$ cat src/rtl/seg_scan_ctrl.sv
// Multiplexed 7-segment scan controller: digit store, anti-ghost blanking, PWM dimming, outputs one cycle behind scan state.
// Optional per-digit blinking is built only when SEG_BLINK_EN is defined.
module seg_scan_ctrl #(
    parameter int  NDIG      = 8,
    parameter int  SCAN_DIV  = 131072,
    parameter int  BLANK_CYC = 16,
    parameter int  PWM_BITS  = 4,
    parameter int  BLINK_DIV = 2**25,
    localparam int AW        = $clog2(NDIG)
) (
    input  logic                clk,
    input  logic                rst,
    input  logic                wr_en,
    input  logic [AW-1:0]       wr_addr,
    input  logic [5:0]          wr_data,
    input  logic [PWM_BITS-1:0] bright,
    input  logic [NDIG-1:0]     blink_mask,
    output logic [NDIG-1:0]     an,
    output logic [6:0]          seg,
    output logic                dp,
    output logic                frame_tick
);

    localparam int DW = $clog2(SCAN_DIV);

    if (NDIG < 2 || NDIG > 16) begin : g_bad_ndig
        $error("seg_scan_ctrl: NDIG must be within 2..16");
    end
    if (BLANK_CYC < 1 || SCAN_DIV < 2 * BLANK_CYC) begin : g_bad_blank
        $error("seg_scan_ctrl: need BLANK_CYC >= 1 and SCAN_DIV >= 2*BLANK_CYC");
    end
    if (PWM_BITS > DW) begin : g_bad_pwm
        $error("seg_scan_ctrl: PWM_BITS wider than the scan divider");
    end

    logic [5:0]          store_q [NDIG];
    logic [DW-1:0]       div_q, div_d;
    logic [AW-1:0]       idx_q, idx_d;
    logic                frame_tick_q, frame_tick_d;
    logic [NDIG-1:0]     an_q, an_d;
    logic [6:0]          seg_q, seg_d;
    logic                dp_q, dp_d;
    logic                wr_hit;
    logic                blink_off;
    logic                lit;
    logic [5:0]          cur;
    logic [PWM_BITS-1:0] pwm_cnt;

    function automatic logic [6:0] hex_glyph(input logic [3:0] nib);
        logic [6:0] g;
        case (nib)
            4'h0: g = 7'h40;
            4'h1: g = 7'h79;
            4'h2: g = 7'h24;
            4'h3: g = 7'h30;
            4'h4: g = 7'h19;
            4'h5: g = 7'h12;
            4'h6: g = 7'h02;
            4'h7: g = 7'h78;
            4'h8: g = 7'h00;
            4'h9: g = 7'h10;
            4'hA: g = 7'h08;
            4'hB: g = 7'h03;
            4'hC: g = 7'h46;
            4'hD: g = 7'h21;
            4'hE: g = 7'h06;
            4'hF: g = 7'h0E;
            default: g = 7'h7F;
        endcase
        return g;
    endfunction

    // Address is widened by one bit so the range test stays meaningful when NDIG is a power of two.
    assign wr_hit = wr_en && ({1'b0, wr_addr} < (AW+1)'(NDIG));

`ifdef SEG_BLINK_EN
    localparam int BW = $clog2(BLINK_DIV);
    logic [BW-1:0] blink_q;

    always_ff @(posedge clk) begin
        if (rst) begin
            blink_q <= '0;
        end else if (blink_q == BW'(BLINK_DIV - 1)) begin
            blink_q <= '0;
        end else begin
            blink_q <= blink_q + BW'(1);
        end
    end

    assign blink_off = blink_mask[idx_q] && (blink_q >= BW'(BLINK_DIV / 2));
`else
    logic blink_unused;
    assign blink_unused = ^blink_mask;
    assign blink_off    = 1'b0;
`endif

    always_comb begin
        div_d        = div_q + DW'(1);
        idx_d        = idx_q;
        frame_tick_d = 1'b0;
        if (div_q == DW'(SCAN_DIV - 1)) begin
            div_d = '0;
            if (idx_q == AW'(NDIG - 1)) begin
                idx_d        = '0;
                frame_tick_d = 1'b1;
            end else begin
                idx_d = idx_q + AW'(1);
            end
        end
    end

    always_comb begin
        cur     = store_q[idx_q];
        pwm_cnt = div_q[PWM_BITS-1:0];
        // Full-scale brightness is always on; otherwise duty is bright/2^PWM_BITS within the lit window.
        lit     = (div_q >= DW'(BLANK_CYC)) && ((&bright) || (pwm_cnt < bright)) && !blink_off;
        an_d    = '1;
        if (lit) begin
            an_d[idx_q] = 1'b0;
        end
        seg_d = cur[5] ? hex_glyph(cur[4:1]) : 7'h7F;
        dp_d  = cur[5] ? ~cur[0] : 1'b1;
    end

    always_ff @(posedge clk) begin
        if (rst) begin
            div_q        <= '0;
            idx_q        <= '0;
            frame_tick_q <= 1'b0;
            an_q         <= '1;
            seg_q        <= 7'h7F;
            dp_q         <= 1'b1;
            for (int i = 0; i < NDIG; i++) begin
                store_q[i] <= '0;
            end
        end else begin
            div_q        <= div_d;
            idx_q        <= idx_d;
            frame_tick_q <= frame_tick_d;
            an_q         <= an_d;
            seg_q        <= seg_d;
            dp_q         <= dp_d;
            if (wr_hit) begin
                store_q[wr_addr] <= wr_data;
            end
        end
    end

    assign an         = an_q;
    assign seg        = seg_q;
    assign dp         = dp_q;
    assign frame_tick = frame_tick_q;

endmodule

$ cat config.mk
export PLATFORM = ihp-sg13g2
export DESIGN_NAME = seg_scan_ctrl
export DESIGN_NICKNAME = d
export VERILOG_FILES = /design/src/rtl/seg_scan_ctrl.sv
export SDC_FILE = /design/constraint.sdc
export NUM_CORES = 1
export LEC_CHECK = 0
export BUFFER_PORTS_ARGS = -buffer_cell sg13g2_buf_2
export CAP_MARGIN = 5
export CORE_AREA = 18 18 153 156
export DETAILED_ROUTE_END_ITERATION = 6
export DIE_AREA = 0 0 171 174
export GPL_ROUTABILITY_DRIVEN = 0
export GPL_TIMING_DRIVEN = 0
export PLACE_DENSITY = 0.66
export REMOVE_ABC_BUFFERS = 1
export SLEW_MARGIN = 20
export SYNTH_ARGS = -nofsm -noshare
export SYNTH_HDL_FRONTEND = slang
export SYNTH_SLANG_ARGS = --single-unit
$ cat constraint.sdc
create_clock -name clk -period 1.1 [get_ports clk]
set_input_delay 0 -clock clk [delete_from_list [all_inputs] [get_ports clk]]
set_output_delay 0 -clock clk [all_outputs]
set_load 0.005 [all_outputs]
==> results of run 1 <==
[cell families (layout without fill, tap and decap cells)]
logic type	Yosys count	after routing	synth area share
xor gates and xnor gates	19	19	0.03441
buffers and inverters	45	150	0.05070
DFF	88	88	0.5378
other	1	88	0.0009054
AOI/OAI and AO/OA	73	73	0.08374
and+or+nand+nor	200	200	0.2153
muxes	22	22	0.07718
[registers in the layout, summed over array words and instances, names as in the netlist, named ones only]
signal	flops
idx_q	3
frame_tick	1
store_q	48
an	8
seg	7
dp	1
div_q	17
[per-stage QoR]
step	TNS (ps)	hold WS (ps)	util	total power, mW
finish	-896.7	15.01	0.5446	6.527
global route	-2059	17.92	0.5446	6.716
CTS	-877.3	13.31	0.5319	6.551
detailed placement	-22510	220.6	0.4839	4.591
global placement	-30570	218.1	0.4688	4.571
floorplan	-3282	55.85	-	4.496
[worst register-to-register path, delay by kind of cell (launching register included)]
family | cells | stage delay, ps
AO/OA/AOI/OAI | 2 | 160
buffers and inverters | 2 | 260
flip-flops | 1 | 200
multiplexers | 2 | 400
AND/OR/NAND/NOR | 1 | 90
[Yosys cell counts]
cell type and instances:
inv_1 8, nand2b_1 56, nand2_1 59, buf_4 3
nand2_2 1, nor2_1 33, or4_1 1, buf_8 4
buf_1 26, nor2b_1 9, nand3_1 7, dfrbpq_1 88
a221oi_1 1, xor2_1 12, nor4_1 3, or2_2 1
nor3_2 2, mux4_1 11, o21ai_1 58, and2_1 6
nor3_1 5, a21oi_1 12, nor4_2 1, nand4_1 14
xnor2_1 7, a22oi_1 2, mux2_1 11, buf_2 4
and4_1 2, tiehi 1
[final timing paths]
| check | slack, ps | start | endpoint | cells after the start |
|---|---|---|---|---|
| worst max register to register | -140 | flip-flop | seg[6] | 7 |
| worst min-delay path | 20 | wr_addr[1] | store_q[1][0] | 5 |
| worst min register to register | 300 | store_q[0][2] | store_q[0][2] | 2 |
| worst max-delay path | -140 | flip-flop | seg[6] | 7 |
[power groups by stage]
stage | clock network (mW) | registers [mW] | logic (mW)
global placement | 0 | 4.36 | 0.207
detailed placement | 0 | 4.37 | 0.225
CTS | 1.97 | 4.32 | 0.260
global route | 2.09 | 4.32 | 0.301
floorplan | 0 | 4.36 | 0.135
finish | 1.93 | 4.32 | 0.274
[layer usage]
| metal | vias up | part of all wire | global-route usage |
|---|---|---|---|
| Metal1 | 1875 | - | - |
| Metal2 | 1537 | 0.53 | 0.1527 |
| Metal3 | 46 | 0.45 | 0.1041 |
| Metal4 | 0 | 0.027 | 0.002535 |
| Metal5 | - | 0 | 0 |
[repair_timing]
action / 4_1_cts / 5_1_grt
setup buffers: 24 / 16
endpoints found under the setup margin: 32 / 66
hold endpoints to repair: 56 / 0
pin swaps: 13 / 10
hold buffers: 7 / 0
resized for setup: 37 / 26
[final cells by class]
type,instances,area share
Tie cell,88,0.06412
Multi-Input combinational cell,314,0.3384
Timing Repair Buffer,117,0.1138
Clock buffer,17,0.03934
Clock inverter,8,0.004372
Sequential cell,88,0.4352
Inverter,8,0.004736
[cells in the final DEF, fill, tap and decap left out, drive strengths merged, types with 2 or more instances in the layout]
master	n
buf	127
tiehi	88
dfrbpq	88
nand2	60
o21ai	58
nand2b	56
nor2	33
inv	16
nand4	14
xor2	12
a21oi	12
mux4	11
mux2	11
nor2b	9
nand3	7
xnor2	7
dlygate4sd3	7
nor3	7
and2	6
nor4	4
a22oi	2
and4	2
==> flow_summary.yaml, run 1 <==
outcome:
  status: "finished, violations left"
  violations: "fanout limit, setup timing"
final_layout:
  diodes: 0
  final_cells: 640
  drive_gt1_frac: 0.1734
  nNetsFinal: 658
  layout.area.seq_mm2: 0.004335
  area_growth_pct: 24.26
  fillers: 1024
  multi_input_area_mm2: 0.003371
  final_area_mm2: 0.009961
worst_setup_path:
  cp-start-kind: "flip-flop"
  end_kind: "flip-flop"
  worstPathRequired_ps: 1310
  cp_data_arrival_time_ps: 1450
  cp_slowest_cell: "mux4_1"
  cp_top_family: "multiplexers"
  path_buf_inv: 2
  critPathMaxStageDelay_ps: 210
  crit_type: "reg2reg"
  cpMostUsedCell: "buf_2"
  crit_chain: "buf_2, mux2_1, mux4_1, buf_2, nor2_1, a22oi_1, o21ai_1"
  path_max_fanout: 8
synth:
  synth_area_leader_cell: "dfrbpq_1"
  ys_ff_latch: 88
  syn_inst: 448
  yosysSeqAreaShare: 0.5378
  netlist_area_mm2: 0.008016
  yosysWarnings: 1
  yosysUniqueCellTypes: 30
  netlist.area_leader.share: 0.5378
  avgSynthCellArea_um2: 17.89
  yosys-top-cells-area: "dfrbpq_1 (54%), o21ai_1 (6.6%), nand2b_1 (6.3%)"
grt:
  grt_antenna_before_repair: 0
  grt-ovfl-total: 0
  grt_pass1_vias: 3500
  grt_max_degree: 17
  grt_pass1_wl_um: 21660
  grtUsageTotal: 0.06362
pwr:
  clockPowerShare: 0.296
  power_frac_comb: 0.042
  pwr-share-seq: 0.662
  ir_drop_uv: 7718
  p_sw_frac: 0.1498
  p_switching_mw: 0.9775
  pwr_density_cell_mw_per_mm2: 655.2
  p_int_mw: 5.549
  leakagePower_nw: 568.6
die:
  nWellTaps: 0
  fp.dieW_um: 171
  initial_utilization: 0.4383
  die_h_um: 174
  dieArea_mm2: 0.02975
  rows: 36
  core_area_mm2: 0.01829
  ios: 41
timing:
  slew_headroom: 0.9035
  max_freq_mhz: 807.0
  maxSlewViolCount: 0
  setup_violations: 7
  min_period_over_period: 1.126
  tightestPinTransition_ps: 241.9
  timing.final.crit_period_ps: 1239
  finalHoldViolations: 0
  drv_fanout: 1
  skew_ps: 3.940
  rsz0062_at_grt: "yes"
  setup_ws_ps: -139.1
clock_network:
  cts_buffers: 17
  cts.sinks: 88
  clk_path_buf_depth: 2
  cts_tree: "done"
  cts_root_buf: "buf_4"
  clkLatencyLatePin_ps: 340
  cts_htree_levels: 4
  clk_pin_slew_worst_paths_ps: 40
run:
  maxCapViolations: 0
detailed_routing:
  wl_metal3_um: 6179
  wire_per_inst_um: 21.58
  vias_per_cell: 5.403
  drtIter0Drc: 176
  postRouteAntennaNets: 0
  drcViolationCount: 0
  drt_wl_total_um: 13810
  metal4_length_um: 368
  wl_metal2_um: 7264
  vias: 3458
  first_pass_iters: 4
placed_design:
  port-buffer-count: 32
  placed_area_mm2: 0.008851
  place_ws_ps: -725.3
  hpwl_um: 9855
  dp.cells: 568
worst_hold_path:
  hp-class: "in2reg"
Power figures use the tool's default switching activity.
==> inputs of run 2 (changes only) <==
- CORE_AREA: 18 18 153 156 -> 18 18 160 149
- DIE_AREA: 0 0 171 174 -> 0 0 178 167
- PLACE_DENSITY: 0.66 -> 0.67
==> flow_summary.yaml, run 2 (same netlist as run 1, synthesis figures left out) <==
detailed_routing:
  drtIter0Drc: 239
  first_pass_iters: 4
  drcViolationCount: 0
  metal4_length_um: 411
  drt_wl_total_um: 13990
  vias: 3517
  vias_per_cell: 5.556
  postRouteAntennaNets: 0
  wl_metal2_um: 7694
  wl_metal3_um: 5888
  wire_per_inst_um: 22.11
final_layout:
  area_growth_pct: 28.54
  final_util: 0.5662
  final_cell_mix: "tiehi (88), dfrbpq_1 (76), o21ai_1 (58), nand2_1 (57), nand2b_1 (55)"
  drive_gt1_frac: 0.1801
  mostFrequentLayoutCell: "tiehi"
  largest_reg_flops: 48
  diodes: 0
  nNetsFinal: 651
  final_cells: 633
  largest_register: "store_q"
  fillers: 942
die:
  die_h_um: 167
  fp.dieW_um: 178
  dieArea_mm2: 0.02973
  rows: 34
  core_area_mm2: 0.01820
  nWellTaps: 0
  ios: 41
  initial_utilization: 0.4405
pwr:
  ir_drop_uv: 12280
  p_sw_frac: 0.1504
  clockPowerShare: 0.410
  pwr_density_cell_mw_per_mm2: 757.6
  power_frac_comb: 0.035
  p_switching_mw: 1.174
  p_int_mw: 6.632
  leakagePower_nw: 562.0
  fin_total_pwr_mw: 7.807
  pwr-share-seq: 0.555
run:
  maxCapViolations: 0
clock_network:
  cts_root_buf: "buf_8"
  cts_tree: "done"
  cts_buffers: 17
  cts_htree_levels: 4
  clk_pin_slew_worst_paths_ps: 30
  clk_path_buf_depth: 2
  clkLatencyLatePin_ps: 290
  cts.sinks: 88
timing:
  maxSlewViolCount: 0
  skew_ps: 8.568
  setup_violations: 7
  timing.final.crit_period_ps: 1306
  finalHoldViolations: 0
  tightestPinTransition_ps: 180.8
  rsz0062_at_grt: "yes"
  setup_ws_ps: -205.6
  slew_headroom: 0.9279
  max_freq_mhz: 765.9
  setup_tns_ps: -1098
  min_period_over_period: 1.187
  drv_fanout: 1
worst_hold_path:
  hp-class: "in2reg"
  min_from: "wr_addr[1]"
  min_path_cells: 5
  min_to: "store_q[1][1]"
grt:
  grt_pass1_vias: 3478
  grt_max_degree: 17
  grt_antenna_before_repair: 0
  grtUsageTotal: 0.06439
  grt_pass1_wl_um: 22070
  grt-ovfl-total: 0
worst_setup_path:
  end_kind: "flip-flop"
  crit_type: "reg2reg"
  cp_data_arrival_time_ps: 1470
  worst-r2r-setup-slack_ps: -210
  cp-start-kind: "flip-flop"
  path_max_fanout: 8
  reg2regPathDepth: 7
  worstPathRequired_ps: 1270
  r2r-end: "seg[3]"
outcome:
  status: "finished, violations left"
  violations: "fanout limit, setup timing"
placed_design:
  dp.cells: 567
  hpwl_um: 9863
  place_ws_ps: -683.9
  port-buffer-count: 32
==> run 2: cell count changes in the layout (fill, tap and decap cells not counted), moves of 2 or more <==
cell    previous run  this run
buf_2             45        41
nor2_2             1         6
buf_8             21         8
buf_4              9        11
buf_1             52        45
nor2_1            32        27
buf_16             0        16
==> run 2: power groups by stage <==
stage	Sequential [mW]	Clock, mW	Combinational, mW
2_1_floorplan	4.36	0	0.135
3_3_place_gp	4.36	0	0.209
3_5_place_dp	4.37	0	0.223
4_1_cts	4.33	3.26	0.251
5_1_grt	4.33	3.37	0.303
6_report	4.33	3.20	0.276
==> run 2: worst max path at each step <==
stage              start     end  slack (ps)
5_1_grt        flip-flop  seg[3]        -240
3_3_place_gp   flip-flop  seg[0]        -650
3_5_place_dp   flip-flop  seg[3]        -680
4_1_cts        flip-flop  seg[3]        -140
2_1_floorplan  flip-flop  seg[0]        -350
6_report       flip-flop  seg[3]        -210
==> run 2: worst max-delay path, stage by stage, from the launching register on <==
cell	delay (ps)
dfrbpq_2	200
buf_8	100
mux4_1	240
mux2_2	150
buf_4	100
nor2b_2	110
a221oi_1	170
o21ai_1	110
==> run 2: repair_timing <==
item / in CTS / in global routing
pin swaps: 10 / 14
endpoints found under the hold margin: 48 / 0
hold buffers: 6 / 0
endpoints found under the setup margin: 37 / 72
setup buffers: 16 / 19
gates resized for setup: 33 / 38
==> run 2: layer usage <==
| layer | up-vias | global-route usage | share of wire |
|---|---|---|---|
| Metal2 | 1567 | 0.1655 | 0.55 |
| Metal3 | 87 | 0.09812 | 0.42 |
| Metal1 | 1863 | - | - |
| Metal5 | - | 0 | 0 |
| Metal4 | 0 | 0.0007450 | 0.029 |
==> run 2: final cells by class <==
| cell class | count | area (µm²) | area share |
|---|---|---|---|
| clock buffers | 17 | 749.3 | 0.07272 |
| clock inverters | 8 | 43.55 | 0.004226 |
| inverters | 8 | 45.36 | 0.004402 |
| multi-input cells | 314 | 3373 | 0.3273 |
| flip-flops and latches | 88 | 4333 | 0.4205 |
| tie cells | 88 | 638.7 | 0.06198 |
| repair buffers | 110 | 1121 | 0.1088 |
==> run 2: stage by stage <==
step                area (µm²)  hold WS (ps)
finish                   10300         63.58
global placement          8575         218.4
global route             10300         58.10
floorplan                 8285         55.85
detailed placement        8843         218.2
CTS                      10000         8.930
==> inputs of run 3 (changes only) <==
- PLACE_DENSITY: 0.67 -> default
- PLACE_DENSITY_LB_ADDON: default -> 0.3
==> flow_summary.yaml, run 3 (same netlist as run 1, synthesis figures left out) <==
outcome:
  status: "finished, violations left"
  violations: "fanout limit, setup timing"
timing:
  setup_ws_ps: -173.7
  maxSlewViolCount: 0
  setup_violations: 12
  min_period_over_period: 1.158
  setup_tns_ps: -1016
  max_freq_mhz: 785.1
  timing.final.crit_period_ps: 1274
  skew_ps: 7.444
  drv_fanout: 1
  tightestPinTransition_ps: 203.9
  rsz0062_at_grt: "yes"
  slew_headroom: 0.9187
  finalHoldViolations: 0
worst_hold_path:
  min_from: "rst"
  hp-class: "in2reg"
worst_setup_path:
  crit_type: "reg2reg"
  worst-r2r-setup-slack_ps: -170
  path_buf_inv: 2
  cp-start-kind: "flip-flop"
  cp_data_arrival_time_ps: 1440
  cp_slowest_cell: "mux4_1"
  cp_top_family: "multiplexers"
  end_kind: "flip-flop"
  cpMostUsedCell: "buf_8"
  path_max_fanout: 6
  worstPathRequired_ps: 1270
  crit_chain: "buf_8, mux4_1, mux2_2, buf_8, nor2b_2, or4_1, nand4_1"
  critPathMaxStageDelay_ps: 240
die:
  nWellTaps: 0
  rows: 34
  core_area_mm2: 0.01820
  fp.dieW_um: 178
  ios: 41
  dieArea_mm2: 0.02973
  die_h_um: 167
  initial_utilization: 0.4405
grt:
  grt-ovfl-total: 0
  grt_pass1_wl_um: 22090
  grt_max_degree: 17
  grtUsageTotal: 0.06472
  grt_pass1_vias: 3553
  grt_antenna_before_repair: 0
detailed_routing:
  postRouteAntennaNets: 0
  first_pass_iters: 4
  metal4_length_um: 407
  wire_per_inst_um: 22.19
  drt_wl_total_um: 13940
  drcViolationCount: 0
  vias_per_cell: 5.503
  drtIter0Drc: 275
  wl_metal3_um: 5757
  wl_metal2_um: 7771
  vias: 3456
final_layout:
  largest_register: "store_q"
  largest_reg_flops: 48
  nNetsFinal: 646
  diodes: 0
  drive_gt1_frac: 0.1895
  final_cell_mix: "tiehi (88), dfrbpq_1 (78), o21ai_1 (58), nand2_1 (56), nand2b_1 (55)"
  mostFrequentLayoutCell: "tiehi"
  fillers: 950
  area_growth_pct: 28.38
run:
  maxCapViolations: 0
clock_network:
  clk_path_buf_depth: 2
  cts_buffers: 17
  cts.sinks: 88
  cts_htree_levels: 4
  cts_root_buf: "buf_8"
  clkLatencyLatePin_ps: 300
  cts_tree: "done"
  clk_pin_slew_worst_paths_ps: 30
pwr:
  pwr_density_cell_mw_per_mm2: 756.0
  fin_total_pwr_mw: 7.780
  leakagePower_nw: 562.1
  ir_drop_uv: 14040
placed_design:
  port-buffer-count: 32
  hpwl_um: 10010
==> run 3: cell types whose count changed in the layout (fill, tap and decap cells not counted), moves of 4 or more <==
| cell | before | now |
|---|---|---|
| buf_1 | 45 | 37 |
| nor2_1 | 27 | 22 |
| buf_4 | 11 | 7 |
| nor2_2 | 6 | 11 |
| buf_2 | 41 | 46 |
==> run 3: cell type report <==
| type | instances | area [µm²] | area share |
|---|---|---|---|
| Clock buffer | 17 | 749.3 | 0.07281 |
| Clock inverter | 8 | 43.55 | 0.004231 |
| Inverter | 8 | 45.36 | 0.004408 |
| Multi-Input combinational cell | 314 | 3395 | 0.3299 |
| Sequential cell | 88 | 4329 | 0.4207 |
| Tie cell | 88 | 638.7 | 0.06206 |
| Timing Repair Buffer | 105 | 1090 | 0.1060 |
==> run 3: worst reg2reg max path: cells and delay by family (launching register included) <==
family | cells | stage delay [ps]
muxes | 2 | 420
and+or+nand+nor | 3 | 340
DFF | 1 | 200
buffers and inverters | 2 | 180
==> run 3: metal layers <==
layer,GRT usage,vias to the layer above,part of all wire
Metal1,-,1856,-
Metal2,0.1661,1515,0.56
Metal3,0.09848,85,0.41
Metal4,0.001192,0,0.029
Metal5,0,-,0
==> run 3: stage by stage <==
stage	util	cells	hold slack [ps]	worst slack, ps	area, µm²
2_1_floorplan	-	498	55.85	-352.5	8285
3_3_place_gp	0.4712	530	221.4	-647.9	8575
3_5_place_dp	0.4859	567	221.2	-721.2	8843
4_1_cts	0.5554	619	2.081	-156.4	10110
5_1_grt	0.5655	628	27.41	-257.5	10290
6_report	0.5655	628	17.97	-173.7	10290
==> run 3: worst paths after layout <==
kind,end,cells after the start
worst min register to register,store_q[2][0],2
worst max register to register,seg[0],7
worst max-delay path,seg[0],7
worst min-delay path,store_q[5][0],3
==> run 3: repair_timing <==
item / in CTS / in global routing
endpoints found under the setup margin: 82 / 38
resized for setup: 48 / 23
setup buffers: 22 / 10
hold endpoints to repair: 48 / 0
pin swaps: 13 / 17
hold buffers: 7 / 0
==> run 3: report_power, final <==
group	internal, mW	switching (mW)	total [mW]
Clock	2.20	0.971	3.17
Sequential	4.31	0.0165	4.33
Combinational	0.126	0.157	0.283
Total	6.63	1.14	7.78
